`src/rtl/seq_det_param.sv`:
```
// Serial pattern detector with loadable pattern, overlap control and a saturating match counter.
// Define SEQ_DET_CNT_EN to build the match counter; otherwise match_cnt is tied to zero.
module seq_det_param #(
    parameter int unsigned         PAT_W   = 4,
    parameter logic [PAT_W-1:0]    PAT_RST = 4'b1010,
    parameter int unsigned         CNT_W   = 8
) (
    input  logic                         clk,
    input  logic                         rst,
    input  logic                         i,
    input  logic                         in_valid,
    input  logic                         overlap,
    input  logic                         load,
    input  logic [PAT_W-1:0]             pat_in,
    input  logic                         clr_cnt,
    output logic                         out,
    output logic [$clog2(PAT_W+1)-1:0]   fill,
    output logic [CNT_W-1:0]             match_cnt
);

    localparam int unsigned FILL_W = $clog2(PAT_W + 1);

    logic [PAT_W-2:0]  hist_q, hist_d;
    logic [FILL_W-1:0] fill_q, fill_d;
    logic [PAT_W-1:0]  pat_q, pat_d;
    logic [PAT_W-1:0]  candidate;
    logic              full;
    logic              match;

    always_comb begin
        candidate = {hist_q, i};
        full      = (fill_q == FILL_W'(PAT_W - 1));
        match     = in_valid && !load && !rst && full && (candidate == pat_q);

        hist_d = hist_q;
        fill_d = fill_q;
        pat_d  = pat_q;

        if (load) begin
            pat_d  = pat_in;
            hist_d = '0;
            fill_d = '0;
        end else if (in_valid) begin
            // A non-overlapping match consumes every history bit; otherwise keep sliding.
            if (match && !overlap) begin
                hist_d = '0;
                fill_d = '0;
            end else begin
                hist_d = candidate[PAT_W-2:0];
                fill_d = full ? fill_q : fill_q + FILL_W'(1);
            end
        end
    end

    always_ff @(posedge clk) begin
        if (rst) begin
            hist_q <= '0;
            fill_q <= '0;
            pat_q  <= PAT_RST;
        end else begin
            hist_q <= hist_d;
            fill_q <= fill_d;
            pat_q  <= pat_d;
        end
    end

    assign out  = match;
    assign fill = fill_q;

`ifdef SEQ_DET_CNT_EN
    logic [CNT_W-1:0] cnt_q, cnt_d;

    always_comb begin
        cnt_d = cnt_q;
        if (clr_cnt) begin
            cnt_d = '0;
        end else if (match && (cnt_q != '1)) begin
            cnt_d = cnt_q + CNT_W'(1);
        end
    end

    always_ff @(posedge clk) begin
        if (rst) begin
            cnt_q <= '0;
        end else begin
            cnt_q <= cnt_d;
        end
    end

    assign match_cnt = cnt_q;
`else
    logic cnt_unused;
    assign cnt_unused = clr_cnt;
    assign match_cnt  = '0;
`endif

endmodule

```
`config.mk`:
```
export PLATFORM = ihp-sg13g2
export DESIGN_NAME = seq_det_param
export DESIGN_NICKNAME = d
export VERILOG_FILES = /design/src/rtl/seq_det_param.sv
export SDC_FILE = /design/constraint.sdc
export NUM_CORES = 1
export LEC_CHECK = 0
export BUFFER_PORTS_ARGS = -buffer_cell sg13g2_buf_2
export CORE_AREA = 20 20 83 86
export DETAILED_ROUTE_END_ITERATION = 8
export DIE_AREA = 0 0 103 106
export GPL_ROUTABILITY_DRIVEN = 1
export HOLD_SLACK_MARGIN = 0.05
export SETUP_SLACK_MARGIN = 0.05
export SYNTH_ARGS = -nofsm -noshare
export SYNTH_HDL_FRONTEND = slang
export SYNTH_SLANG_ARGS = --single-unit
```
`constraint.sdc`:
```
create_clock -name clk -period 1.4 [get_ports clk]
set_input_delay 0.07 -clock clk [delete_from_list [all_inputs] [get_ports clk]]
set_output_delay 0.07 -clock clk [all_outputs]
set_load 0.05 [all_outputs]
```
# Word-level counts from Yosys, hierarchy flattened
# Cells that the tools add are included.
# W data, S select, Z words.
[classes]
n_addsub = 1
n_eq_ne = 3
n_mux = 3
reduce_logical = 10
[ops]
columns = ["op", "count"]
rows = [
  ["$mux W3", 3],
  ["$logic_and A1 B1 Y1", 5],
  ["$eq A4 B4 Y1", 1],
  ["$add A3 B1 Y3 const B", 1],
  ["$eq A3 B2 Y1 const B", 1],
  ["$logic_not A1 Y1", 3],
  ["$ne A2 B1 Y1 const B", 1],
  ["$reduce_and A2 Y1", 1],
  ["$reduce_or A2 Y1", 1],
]
[totals]
ff_bits = 10
inputBits = 11
out_inout_bits = 12
elab_cells = 20

# Logic depth before layout (Yosys ltp)
# Gate-level depths: netlist of run 1.
[logic_depth]
ltp_word = 8
mapped_depth = 4
mapped_depth_nobuf = 3

# Worst setup path after synthesis of run 1
# Ideal clock, no wire load.
[synth_path]
path_type = "register to output"
startpoint = "reg fill_q[0], in the netlist fill[0]"
endpoint = "out out"
arrival_ns = 0.898
path_slack_ns = 0.432
stages_incl_launch_ff = 4
cell_sequence = "dfrbpq_1 nand3b_1 inv_1 and4_1"
[synth_between]
elab_chain_len = 3
[synth_lines]
columns = ["element", "line", "source"]
rows = [
  ["start: declaration", "24", "logic [FILL_W-1:0] fill_q, fill_d;"],
  ["start signal: assignment", "62", "fill_q <= fill_d;"],
  ["$eq A3 B2 Y1", "32", "full = (fill_q == FILL_W'(PAT_W - 1));"],
  ["$logic_and A1 B1 Y1 (2 in a row)", "33", "match = in_valid && !load && !rst && full && (candidate == pat_q);"],
  ["end: declaration", "16", "output logic out,"],
]
# No other way between the ends.

# Worst setup path after layout of run 1
[layout_path]
startpoint = "in rst"
endpoint = "out out"
[layout_between]
elab_chain_len = 4
[layout_lines]
columns = ["element", "line", "source"]
rows = [
  ["start: declaration", "9", "input logic rst,"],
  ["$logic_not A1 Y1", "33", ""],
  ["$logic_and A1 B1 Y1 (3 in a row)", "33", ""],
]
# No other way between the ends.

==> results of run 1 <==
cells in the mapped netlist:
library cell     instances
sg13g2_nor2b_1           4
sg13g2_tielo             1
sg13g2_nand3_1           2
sg13g2_xor2_1            4
sg13g2_and2_1            1
sg13g2_inv_1             1
sg13g2_and4_1            1
sg13g2_nor3_1            3
sg13g2_tiehi             1
sg13g2_nand2b_1          6
sg13g2_a21oi_1           3
sg13g2_nand3b_1          1
sg13g2_o21ai_1           1
sg13g2_buf_1             9
sg13g2_and3_1            1
sg13g2_or2_1             3
sg13g2_nor4_2            1
sg13g2_a21o_1            1
sg13g2_mux2_1            2
sg13g2_nand4_1           1
sg13g2_nand2_1           5
sg13g2_nor2_1            2
sg13g2_dfrbpq_1         10
sg13g2_a221oi_1          4
layer usage:
metal   track usage (%)  vias to the layer above  wire [um]
Metal5                0                        -          0
Metal4                0                        0         22
Metal3             4.94                        5       1020
Metal2             5.89                      211        869
Metal1                -                      268          -
registers in the layout (all words and copies together) (netlist names):
register and cells:
pat_q 4, fill 3, hist_q 3
what timing repair did:
action / in CTS / in global routing
hold endpoints to repair: 0 / 2
hold buffers: 0 / 1
setup buffers: 0 / 0
per-stage QoR:
step,hold WS [ns],cells
2_1_floorplan,0.123,84
3_3_place_gp,0.233,90
3_5_place_dp,0.235,90
4_1_cts,0.0536,93
5_1_grt,0.0534,94
6_report,0.0700,94
cell families after synthesis:
logic type | after synthesis
buf+inv | 10
xor+xnor | 4
compound gates | 9
simple gates | 31
flops | 10
other cells | 2
mux | 2
critical path, delay by kind of cell:
family / cells / cell delay (ns)
buf+inv: 3 / 0.61
simple gates: 2 / 0.33
area by class of cell:
| cell class | count | area [um2] | area share, % |
|---|---|---|---|
| Timing Repair Buffer | 16 | 149 | 11.5 |
| Inverter | 1 | 5.44 | 0.419 |
| Clock buffer | 3 | 27.2 | 2.09 |
| Multi-Input combinational cell | 46 | 497 | 38.3 |
| Sequential cell | 10 | 490 | 37.7 |
| Tie cell | 18 | 131 | 10.1 |
path summary, 6_finish.rpt:
kind / startpoint / slack (ns) / end / cells after the start
min: pat_in[0] / 0.07 / pat_q[0] / 3
min reg2reg: pat_q[0] / 0.32 / pat_q[0] / 2
max: rst / 0.32 / out / 5
max reg2reg: hist_q[2] / 0.54 / hist_q[1] / 4
where the power goes:
group	switching (W)	internal [W]
sequential	0.00000488	0.000389
clock	0.0000582	0.0000426
combinational	0.0000449	0.0000227
total	0.000108	0.000454
==> impl_results.md, run 1 <==
* DIE HEIGHT at 106 um
* Synth Cell Area at 1070 um2
* Cell seen most often among critical-path stages: sg13g2_buf_2
* Synth Register Bits at 10
* Average size of a mapped cell at 15.8 um2
* Headroom to the max-slew limit at 93.8%
* WL/cell at 20.3 um
* Final number of hold-violating endpoints at 0
* Total wire length after detailed routing at 1910 um
* Max stage delay on crit path at 0.36 ns
* Global-route usage over all layers at 2.68%
* Register clock-pin slew on the reported worst setup and hold paths at 0.06 ns
* Total Power Consumption at 0.000563 W
* Sum of negative setup slack at 0 ns
* Area added between synthesis and finish at 21.2%
* RSZ-0062 raised after global routing: no
* Post-CTS Resized at 0
* Post-route cell area at 1300 um2
* Transition time of the tightest slew-check pin at 0.155 ns
* Top cells by area in the synthesized netlist: sg13g2_dfrbpq_1 (46%), sg13g2_buf_1 (6.1%), sg13g2_a221oi_1 (5.4%)
* Critical path, cell by cell: dlygate4sd3_1, buf_2, nor2_1, and4_1, buf_2
* Seq/Total Area, Yosys at 45.7%
* Post-placement worst setup slack at 0.542 ns
* Cell Pwr Density at 433 nW/um2
* Post-DP Area at 1260 um2
* Setup crit end kind: primary output
* HPWL Detailed at 1600 um
* Residual DRC count at 0
* Maximum achievable frequency at 926 MHz
* Antenna Diode Count at 0
* Utilization of the core after routing at 34.4%
* Library cell used as clock root buffer: sg13g2_buf_2
* Mux contribution to synthesized area at 3.38%
* Setup crit start kind: input pin
* Filler cell count in the final layout at 258
* Ratio of routed vias to standard cells at 5.15
* Number of nets in the layout at 107
* Worst-path fanout max at 6
* Worst setup slack after layout at 0.320 ns
* Most frequent cells in the layout: sg13g2_buf_2 (16), sg13g2_dfrbpq_1 (10), sg13g2_tiehi (10)
* Overall die width at 103 um
* Compound-cell area share of the yosys netlist at 9.98%
* Number of nets with antenna violations after detailed routing at 0
* Data arrival time of the critical path at 1.01 ns
* CTS tree: done
* Peak VDD IR at 3.49 mV
* Status: completed
* Final weighted congestion in routability-driven placement at 0.501
* Largest family of logic cells by synthesized area: simple AND/OR/NAND/NOR gates
* Taps Inserted at 0
* Post-synthesis instance total at 68
* Min-Delay Path Class: in2reg
* Max-slew violation count at 0
* Cell accounting for the most synthesized area: sg13g2_dfrbpq_1
* Antenna violations before repair at 0
* Sum of overflow across all layers after global routing at 0
* Number of setup violations in the final report at 0
* Required time at the worst-slack endpoint at 1.33 ns
* Global-route wire length before repair at 3060 um
* Synth top area share at 45.7%
* Number of buffers inserted by port buffering at 13
* Max-cap violations at 0
* Fin Clk Skew at 0.000174 ns
* Critical path class: in2out
* # clock sinks at 10
* Top-level port count at 23
* Xor/xnor cell area share of the yosys netlist at 5.41%
* Vias at 484
* Drt first-iter violations at 36
* Num CTS Buffers at 3
* Pins over their fanout limit at 0
* Detailed-router iteration count before antenna repair at 4
* Post-synthesis simple-gate area fraction at 27.6%
* Leading cell type in the layout, fill and taps excluded: sg13g2_buf_2
* Maximum number of pins on one net before global-route repair at 9
* Post-layout minimum cycle time at 1.08 ns
* Leakage power total at 157 nW
* Max Root-Sink Buffers at 2
* Placeable core area at 3770 um2
* Syn. warnings at 1
* Area of the die at 10,900 um2
* Row cnt at 16
* Number of global-route vias before repair at 526
* Slowest library cell on the worst path: sg13g2_dlygate4sd3_1
* Total number of H-tree levels at 1
* Count of unique library cells instantiated by Yosys at 24
* Effective utilization at floorplan at 28.4%
* Crit share post-route at 77.1%
* Ratio of cells with drive above 1 in the final layout at 18.1%
* Clock Latency Late Sink at 0.16 ns
Power figures use the tool's default switching activity.
==> inputs of run 2 (changes only) <==
--- a/config.mk
+++ b/config.mk
@@ -5,6 +5,7 @@
 export SDC_FILE = /design/constraint.sdc
 export NUM_CORES = 1
 export LEC_CHECK = 0
+export ABC_AREA = 1
 export BUFFER_PORTS_ARGS = -buffer_cell sg13g2_buf_2
 export CORE_AREA = 20 20 83 86
 export DETAILED_ROUTE_END_ITERATION = 8
==> constraint.sdc (replaced) <==
create_clock -name clk -period 0.9 [get_ports clk]
set_input_delay 0.045 -clock clk [delete_from_list [all_inputs] [get_ports clk]]
set_output_delay 0.045 -clock clk [all_outputs]
set_load 0.05 [all_outputs]
==> run 2 against run 1 <==
Net effect: the run now ends with negative setup slack unresolved; total power increased by 66%; clock power increased by 75%; first-iteration DRC count decreased by 28%; sequential share of layout area decreased by 3.3 points; critical path type is now reg2reg; largest power group unchanged; highest routed layer unchanged.
==> impl_results.md, run 2 <==
* Seq/Total Area, Yosys at 44.0% (-1.7 points)
* Number of setup violations in the final report at 4 (+4)
* Top cells by area in the synthesized netlist: sg13g2_dfrbpq_1 (44%), sg13g2_a21oi_1 (6.5%), sg13g2_o21ai_1 (6.5%)
* RSZ-0062 raised after global routing: yes
* Pins over their fanout limit at 0 (unchanged)
* Worst setup slack after layout at -0.0529 ns (-0.373 ns)
* Synth Cell Area at 1110 um2 (+3.9%)
* Post-synthesis simple-gate area fraction at 22.0% (-5.6 points)
* Cell Pwr Density at 643 nW/um2 (+49%)
* Overall die width at 103 um (unchanged)
* Data arrival time of the critical path at 1.00 ns (about the same)
* Row cnt at 16 (unchanged)
* Setup crit start kind: flip-flop
* Total wire length after detailed routing at 2100 um (+10%)
* Area of the die at 10,900 um2 (unchanged)
* Status: complete, but fails checks
* Leading cell type in the layout, fill and taps excluded: sg13g2_buf_1
* Placeable core area at 3770 um2 (unchanged)
* Peak VDD IR at 5.74 mV (+64%)
* Placed Instances at 109 (+21%)
* Top-level port count at 23 (unchanged)
* Max-cap violations at 0 (unchanged)
* Syn. warnings at 1 (unchanged)
* WL/cell at 17.7 um (-13%)
* Violations in the final reports: negative setup slack
* CTS tree: done
* Effective utilization at floorplan at 29.5% (+1.1 points)
* Most flops, register: pat_q
* Setup crit end kind: flip-flop
* Register clock-pin slew on the reported worst setup and hold paths at 0.07 ns (about the same)
* Synth top area share at 44.0% (-1.7 points)
* Number of nets in the layout at 131 (+22%)
* Library cell used as clock root buffer: sg13g2_buf_2
* Critical path class: reg2reg
* Number of global-route vias before repair at 548 (+4.2%)
* Drt first-iter violations at 26 (-28%)
* Detailed-router iteration count before antenna repair at 4 (unchanged)
* Most repeated cell in the gate-level netlist after synthesis: sg13g2_dfrbpq_1
* HPWL Detailed at 1680 um (+5.0%)
* Min-Delay Path Class: in2reg
* Number of nets with antenna violations after detailed routing at 0 (unchanged)
* Compound-cell area share of the yosys netlist at 13.0% (+3.0 points)
* # clock sinks at 10 (unchanged)
* Num CTS Buffers at 3 (unchanged)
* Maximum number of pins on one net before global-route repair at 9 (unchanged)
* Transition time of the tightest slew-check pin at 0.142 ns (-0.0129 ns)
* Mux contribution to synthesized area at 0% (-3.4 points)
* Total number of H-tree levels at 1 (unchanged)
* Post-layout minimum cycle time at 0.953 ns
* Number of buffers inserted by port buffering at 13 (unchanged)
* Top cells by instance count after synthesis: sg13g2_dfrbpq_1 (10), sg13g2_inv_1 (9), sg13g2_nand2_1 (9)
* Utilization of the core after routing at 38.4% (+4.0 points)
* Crit share post-route at 106%
* Maximum achievable frequency at 1050 MHz
* Headroom to the max-slew limit at 94.3% (+0.52 points)
* Fin Clk Skew at 0.00491 ns (+0.00473 ns)
* Count of unique library cells instantiated by Yosys at 22 (-8.3%)
* Final non-filler cell total at 119 (+27%)
* Cell accounting for the most synthesized area: sg13g2_dfrbpq_1
* Post-synthesis instance total at 77 (+13%)
* Residual DRC count at 0 (unchanged)
* Taps Inserted at 0 (unchanged)
* Sum of overflow across all layers after global routing at 0 (unchanged)
* Max Root-Sink Buffers at 2 (unchanged)
* Most frequent cells in the layout: sg13g2_buf_1 (18), sg13g2_buf_2 (15), sg13g2_tiehi (10)
* Ratio of routed vias to standard cells at 4.42 (-14%)
* Clock Latency Late Sink at 0.16 ns (about the same)
* Largest family of logic cells by synthesized area: simple AND/OR/NAND/NOR gates
* Vias at 526 (+8.7%)
* Max-slew violation count at 0 (unchanged)
* Final number of hold-violating endpoints at 0 (unchanged)
* DIE HEIGHT at 106 um (unchanged)
* Global-route usage over all layers at 2.91% (+0.23 points)
* Leakage power total at 149 nW (-4.7%)
* Synth Register Bits at 10 (unchanged)
* Antenna Diode Count at 0 (unchanged)
* Worst-path fanout max at 2 (-4)
* Xor/xnor cell area share of the yosys netlist at 3.91% (-1.5 points)
* Final weighted congestion in routability-driven placement at 0.488 (-2.8%)
* Primary FF master, synth: sg13g2_dfrbpq_1
* Average size of a mapped cell at 14.5 um2 (-8.3%)
* Global-route wire length before repair at 3440 um (+12%)
* Antenna violations before repair at 0 (unchanged)
* Area added between synthesis and finish at 30.1%
* Number of flip-flops under the largest register name at 4 (unchanged)
* Required time at the worst-slack endpoint at 0.95 ns (-0.38 ns)
* Ratio of cells with drive above 1 in the final layout at 28.6% (+10 points)
==> run 2: cell count changes after synthesis, moves of 4 or more <==
cell,change
sg13g2_a21oi_1,+5
sg13g2_nand2_1,+4
sg13g2_a221oi_1,-4
sg13g2_inv_1,+8
sg13g2_nand2b_1,-5
sg13g2_o21ai_1,+7
sg13g2_nor2_2,+4
==> run 2: cell type report <==
class	instances	area (um2)
fill	253	2320
sequential	10	499
multi-input combinational	46	446
timing repair buffer	32	288
tie	18	131
inverter	9	50.8
clock buffer	4	34.5
==> run 2: what timing repair did <==
item / in CTS / in global routing
resized for setup: 6 / 2
gates cloned: 0 / 0
pin swaps: 2 / 3
endpoints found under the setup margin: 6 / 6
hold buffers: 2 / 0
setup buffers: 3 / 1
endpoints found under the hold margin: 2 / 0
==> run 2: report_power, final <==
group,internal [W],switching [W]
Combinational,0.0000460,0.0000869
Clock,0.0000789,0.0000982
Sequential,0.000615,0.00000734
Total,0.000740,0.000192
==> run 2: worst max-delay path: stages, from the launching register on <==
cell and delay [ns]:
sg13g2_dfrbpq_2 0.20, sg13g2_nand2_2 0.06, sg13g2_nor2_2 0.08, sg13g2_nand2_2 0.06, sg13g2_nor2_2 0.07, sg13g2_nand3_1 0.12
sg13g2_nand2_2 0.07, sg13g2_nand2_2 0.08, sg13g2_nand2b_2 0.03, sg13g2_nor2b_2 0.08
==> run 2: metal layers <==
| metal | GRT usage (%) | wire (um) | vias up |
|---|---|---|---|
| Metal5 | 0 | 0 | - |
| Metal4 | 0 | 40 | 0 |
| Metal3 | 3.69 | 718 | 8 |
| Metal2 | 8.74 | 1340 | 213 |
| Metal1 | - | - | 305 |
==> run 2: path summary, 6_finish.rpt <==
check | start | endpoint | slack [ns] | cells after the start
worst max register to register | fill[1] | fill[0] | -0.05 | 9
worst max-delay path | fill[1] | fill[0] | -0.05 | 9
worst min register to register | fill[2] | fill[2] | 0.31 | 2
worst min-delay path | i | hist_q[0] | 0.07 | 3
==> run 2: kinds of logic (layout without fill, tap and decap cells) <==
kind of cell,Yosys count,count (layout)
AO/OA/AOI/OAI,16,16
XOR/XNOR,3,3
buffers and inverters,19,45
flip-flops,10,10
other,2,18
AND/OR/NAND/NOR,27,27
==> run 2: stage by stage <==
stage	setup TNS [ns]	hold slack [ns]	instance area, um2	worst slack (ns)	power [W]
2_1_floorplan	-0.268	0.143	1240	-0.127	0.000733
3_3_place_gp	-0.0114	0.212	1320	-0.0107	0.000746
3_5_place_dp	-0.114	0.222	1320	-0.0355	0.000748
4_1_cts	-0.167	0.0696	1440	-0.0557	0.000933
5_1_grt	-0.689	0.0713	1450	-0.143	0.000970
6_report	-0.139	0.0714	1450	-0.0529	0.000933
==> inputs of run 3 (changes only) <==
--- a/config.mk
+++ b/config.mk
@@ -12,6 +12,8 @@
 export DIE_AREA = 0 0 103 106
 export GPL_ROUTABILITY_DRIVEN = 1
 export HOLD_SLACK_MARGIN = 0.05
+export RECOVER_POWER = 50
+export REMOVE_ABC_BUFFERS = 1
 export SETUP_SLACK_MARGIN = 0.05
 export SYNTH_ARGS = -nofsm -noshare
 export SYNTH_HDL_FRONTEND = slang
==> run 3 against run 2 <==
Net effect: the run still ends with negative setup slack unresolved; sequential share of layout area is 0.40 points higher; cell count is 1.7% lower; cell area is 1.5% lower; clock-buffer cell count is 1 lower; register-to-register slack hardly changed; non-clock buffer count is 1 lower; maximum frequency is 0.40% higher; critical path depth stayed put; routed wire length is 4.6% lower; via count is 3.4% lower; hold slack worse by 0.0093 ns; first-iteration DRC count is 38% lower; critical path type unchanged; critical endpoint unchanged.
==> impl_results.md, run 3 (synthesized netlist as in run 2, its figures left out) <==
* Crit. Startpoint: fill[0]
* Area of the die at 10,900 um2 (unchanged)
* Violations in the final reports: negative setup slack
* Sum of overflow across all layers after global routing at 0 (unchanged)
* Ratio of routed vias to standard cells at 4.34 (-1.8%)
* Residual DRC count at 0 (unchanged)
* Metal2 Wirelength at 1020 um (-24%)
* Hold Crit Start: in_valid
* Top-level port count at 23 (unchanged)
* RSZ-0062 raised after global routing: yes
* Detailed-routed wire length on Metal4 at 8 um (-80%)
* Headroom to the max-slew limit at 94.6% (+0.22 points)
* Area added between synthesis and finish at 28.2%
* Fin Clk Skew at 0.00194 ns (-0.00297 ns)
* HPWL Detailed at 1630 um (-3.4%)
* Peak VDD IR at 5.75 mV (+0.21%)
* Number of nets in the layout at 130 (-0.76%)
* Maximum achievable frequency at 1050 MHz (+0.40%)
* Row cnt at 16 (unchanged)
* Number of cells traversed by the worst hold path at 2 (-1)
* Leading cell type in the layout, fill and taps excluded: sg13g2_buf_1
* Most flops, register: pat_q
* Total wire length after detailed routing at 2010 um (-4.6%)
* Antenna violations before repair at 0 (unchanged)
* Ratio of cells with drive above 1 in the final layout at 26.5% (-2.1 points)
* Max Root-Sink Buffers at 2 (unchanged)
* Vias at 508 (-3.4%)
* Total number of H-tree levels at 1 (unchanged)
* Uppermost routed layer: Metal4
* Final non-filler cell total at 117 (-1.7%)
* Taps Inserted at 0 (unchanged)
* Data arrival time of the critical path at 1.00 ns (about the same)
* Hold Crit Endpoint: hist_q[0]
* Worst setup slack after layout at -0.0491 ns (+0.00377 ns)
* Cell Pwr Density at 636 nW/um2 (-1.1%)
* Clock Latency Late Sink at 0.16 ns (about the same)
* Detailed-router iteration count before antenna repair at 3 (-1)
* Global-route usage over all layers at 2.76% (-0.14 points)
* Most frequent cells in the layout: sg13g2_buf_1 (16), sg13g2_buf_2 (15), sg13g2_tiehi (10)
* Cell family with most CP delay: simple AND/OR/NAND/NOR gates
* Pins over their fanout limit at 0 (unchanged)
* Post-layout minimum cycle time at 0.949 ns (-0.00377 ns)
* Placeable core area at 3770 um2 (unchanged)
* Setup crit end kind: flip-flop
* Worst r2r dst: fill[0]
* Global-route wire length before repair at 3200 um (-7.1%)
* WL/cell at 17.1 um (-3.0%)
* Cell seen most often among critical-path stages: sg13g2_nand2_2
* Drt first-iter violations at 16 (-38%)
* Sum of negative setup slack at -0.110 ns (+0.0292 ns)
* Overall die width at 103 um (unchanged)
* Number of flip-flops under the largest register name at 4 (unchanged)
* Effective utilization at floorplan at 29.5% (unchanged)
* CTS tree: done
* Transition time of the tightest slew-check pin at 0.136 ns (-0.00554 ns)
* Slowest library cell on the worst path: sg13g2_dfrbpq_2
* Final number of hold-violating endpoints at 0 (unchanged)
* Max-slew violation count at 0 (unchanged)
* Number of global-route vias before repair at 518 (-5.5%)
* Reg-to-reg critical path startpoint: fill[0]
* Worst reg-to-reg path cell count at 9 (unchanged)
* Storage cell area at 497 um2 (-0.36%)
* Number of setup violations in the final report at 6 (+2)
* Placed Instances at 108 (-0.92%)
* Critical path class: reg2reg
* Register clock-pin slew on the reported worst setup and hold paths at 0.06 ns (about the same)
* Slack of the worst reg-to-reg path at -0.05 ns (about the same)
* Setup crit start kind: flip-flop
* CP Buf/Inv Count at 0 (unchanged)
* Leakage power total at 150 nW (+0.29%)
* Combined area of the multi-input logic cells at 443 um2 (-0.81%)
* Worst-path fanout max at 2 (unchanged)
* Critical path, cell by cell: nand2_2, nor2_2, nand2_2, nor2_2, nand3_1, nand2_2, nand2_2, nand2b_2, nor2b_2
* Antenna Diode Count at 0 (unchanged)
* Library cell used as clock root buffer: sg13g2_buf_2
* Number of buffers inserted by port buffering at 13 (unchanged)
* Required time at the worst-slack endpoint at 0.95 ns (about the same)
* Num CTS Buffers at 3 (unchanged)
* Max-cap violations at 0 (unchanged)
* Crit share post-route at 105% (-0.42 points)
* Final weighted congestion in routability-driven placement at 0.541 (+11%)
* Worst Hold Slack at 0.0621 ns (-0.00927 ns)
* Filler cell count in the final layout at 260 (+2.8%)
* Maximum number of pins on one net before global-route repair at 9 (unchanged)
* # clock sinks at 10 (unchanged)
* DIE HEIGHT at 106 um (unchanged)
* Number of nets with antenna violations after detailed routing at 0 (unchanged)
* Metal3 layer wire length in the routed design at 980 um (+36%)
* Status: complete, but fails checks
* Max stage delay on crit path at 0.20 ns (about the same)
* Min-Delay Path Class: in2reg
==> run 3: changes by cell type in the layout (fill, tap and decap cells not counted) <==
cell | previous run | this run
sg13g2_buf_1 | 18 | 16
sg13g2_dfrbpq_1 | 5 | 6
sg13g2_dfrbpq_2 | 5 | 4
sg13g2_inv_1 | 8 | 9
sg13g2_inv_2 | 1 | 0
sg13g2_nand2_1 | 7 | 8
sg13g2_nand2_2 | 5 | 4
==> run 3: how the worst max path moves through the flow <==
stage | cells after the start | slack, ns | to
after floorplan | 9 | -0.24 | fill[0]
after global placement | 9 | -0.02 | fill[0]
after detailed placement | 9 | -0.03 | fill[0]
after CTS | 7 | -0.03 | out
after global routing | 9 | -0.13 | fill[0]
final | 9 | -0.05 | fill[0]
==> run 3: area by class of cell <==
cell class / count / area share, %
timing repair buffer: 31 / 19.7
multi-input combinational: 46 / 31.0
sequential: 10 / 34.8
clock buffer: 3 / 1.91
tie: 18 / 9.15
inverter: 9 / 3.43
==> run 3: power by group <==
| group | internal (W) | switching (W) |
|---|---|---|
| sequential | 0.000614 | 0.00000733 |
| clock | 0.0000664 | 0.0000935 |
| combinational | 0.0000438 | 0.0000833 |
| total | 0.000724 | 0.000184 |
==> run 3: layer usage <==
| layer | global-route usage (%) | vias up |
|---|---|---|
| Metal1 | - | 301 |
| Metal5 | 0 | - |
| Metal4 | 0 | 0 |
| Metal2 | 6.30 | 203 |
| Metal3 | 4.94 | 4 |
==> run 3: repair_timing <==
item                                    in CTS  in global routing
setup buffers                                3                  1
hold buffers                                 2                  0
gates cloned                                 0                  0
hold endpoints to repair                     2                  0
endpoints found under the setup margin       6                  6
pin swaps                                    4                  6
resized for setup                            4                  4
==> run 3: per-stage QoR <==
stage / worst slack (ns) / cell area (um2) / total power [W] / utilization, %
after CTS: -0.0286 / 1410 / 0.000909 / 37.4
after floorplan: -0.239 / 1100 / 0.000707 / -
after detailed placement: -0.0252 / 1310 / 0.000744 / 34.7
after global routing: -0.128 / 1430 / 0.000942 / 37.8
final: -0.0491 / 1430 / 0.000909 / 37.8
after global placement: -0.0231 / 1310 / 0.000742 / 34.7
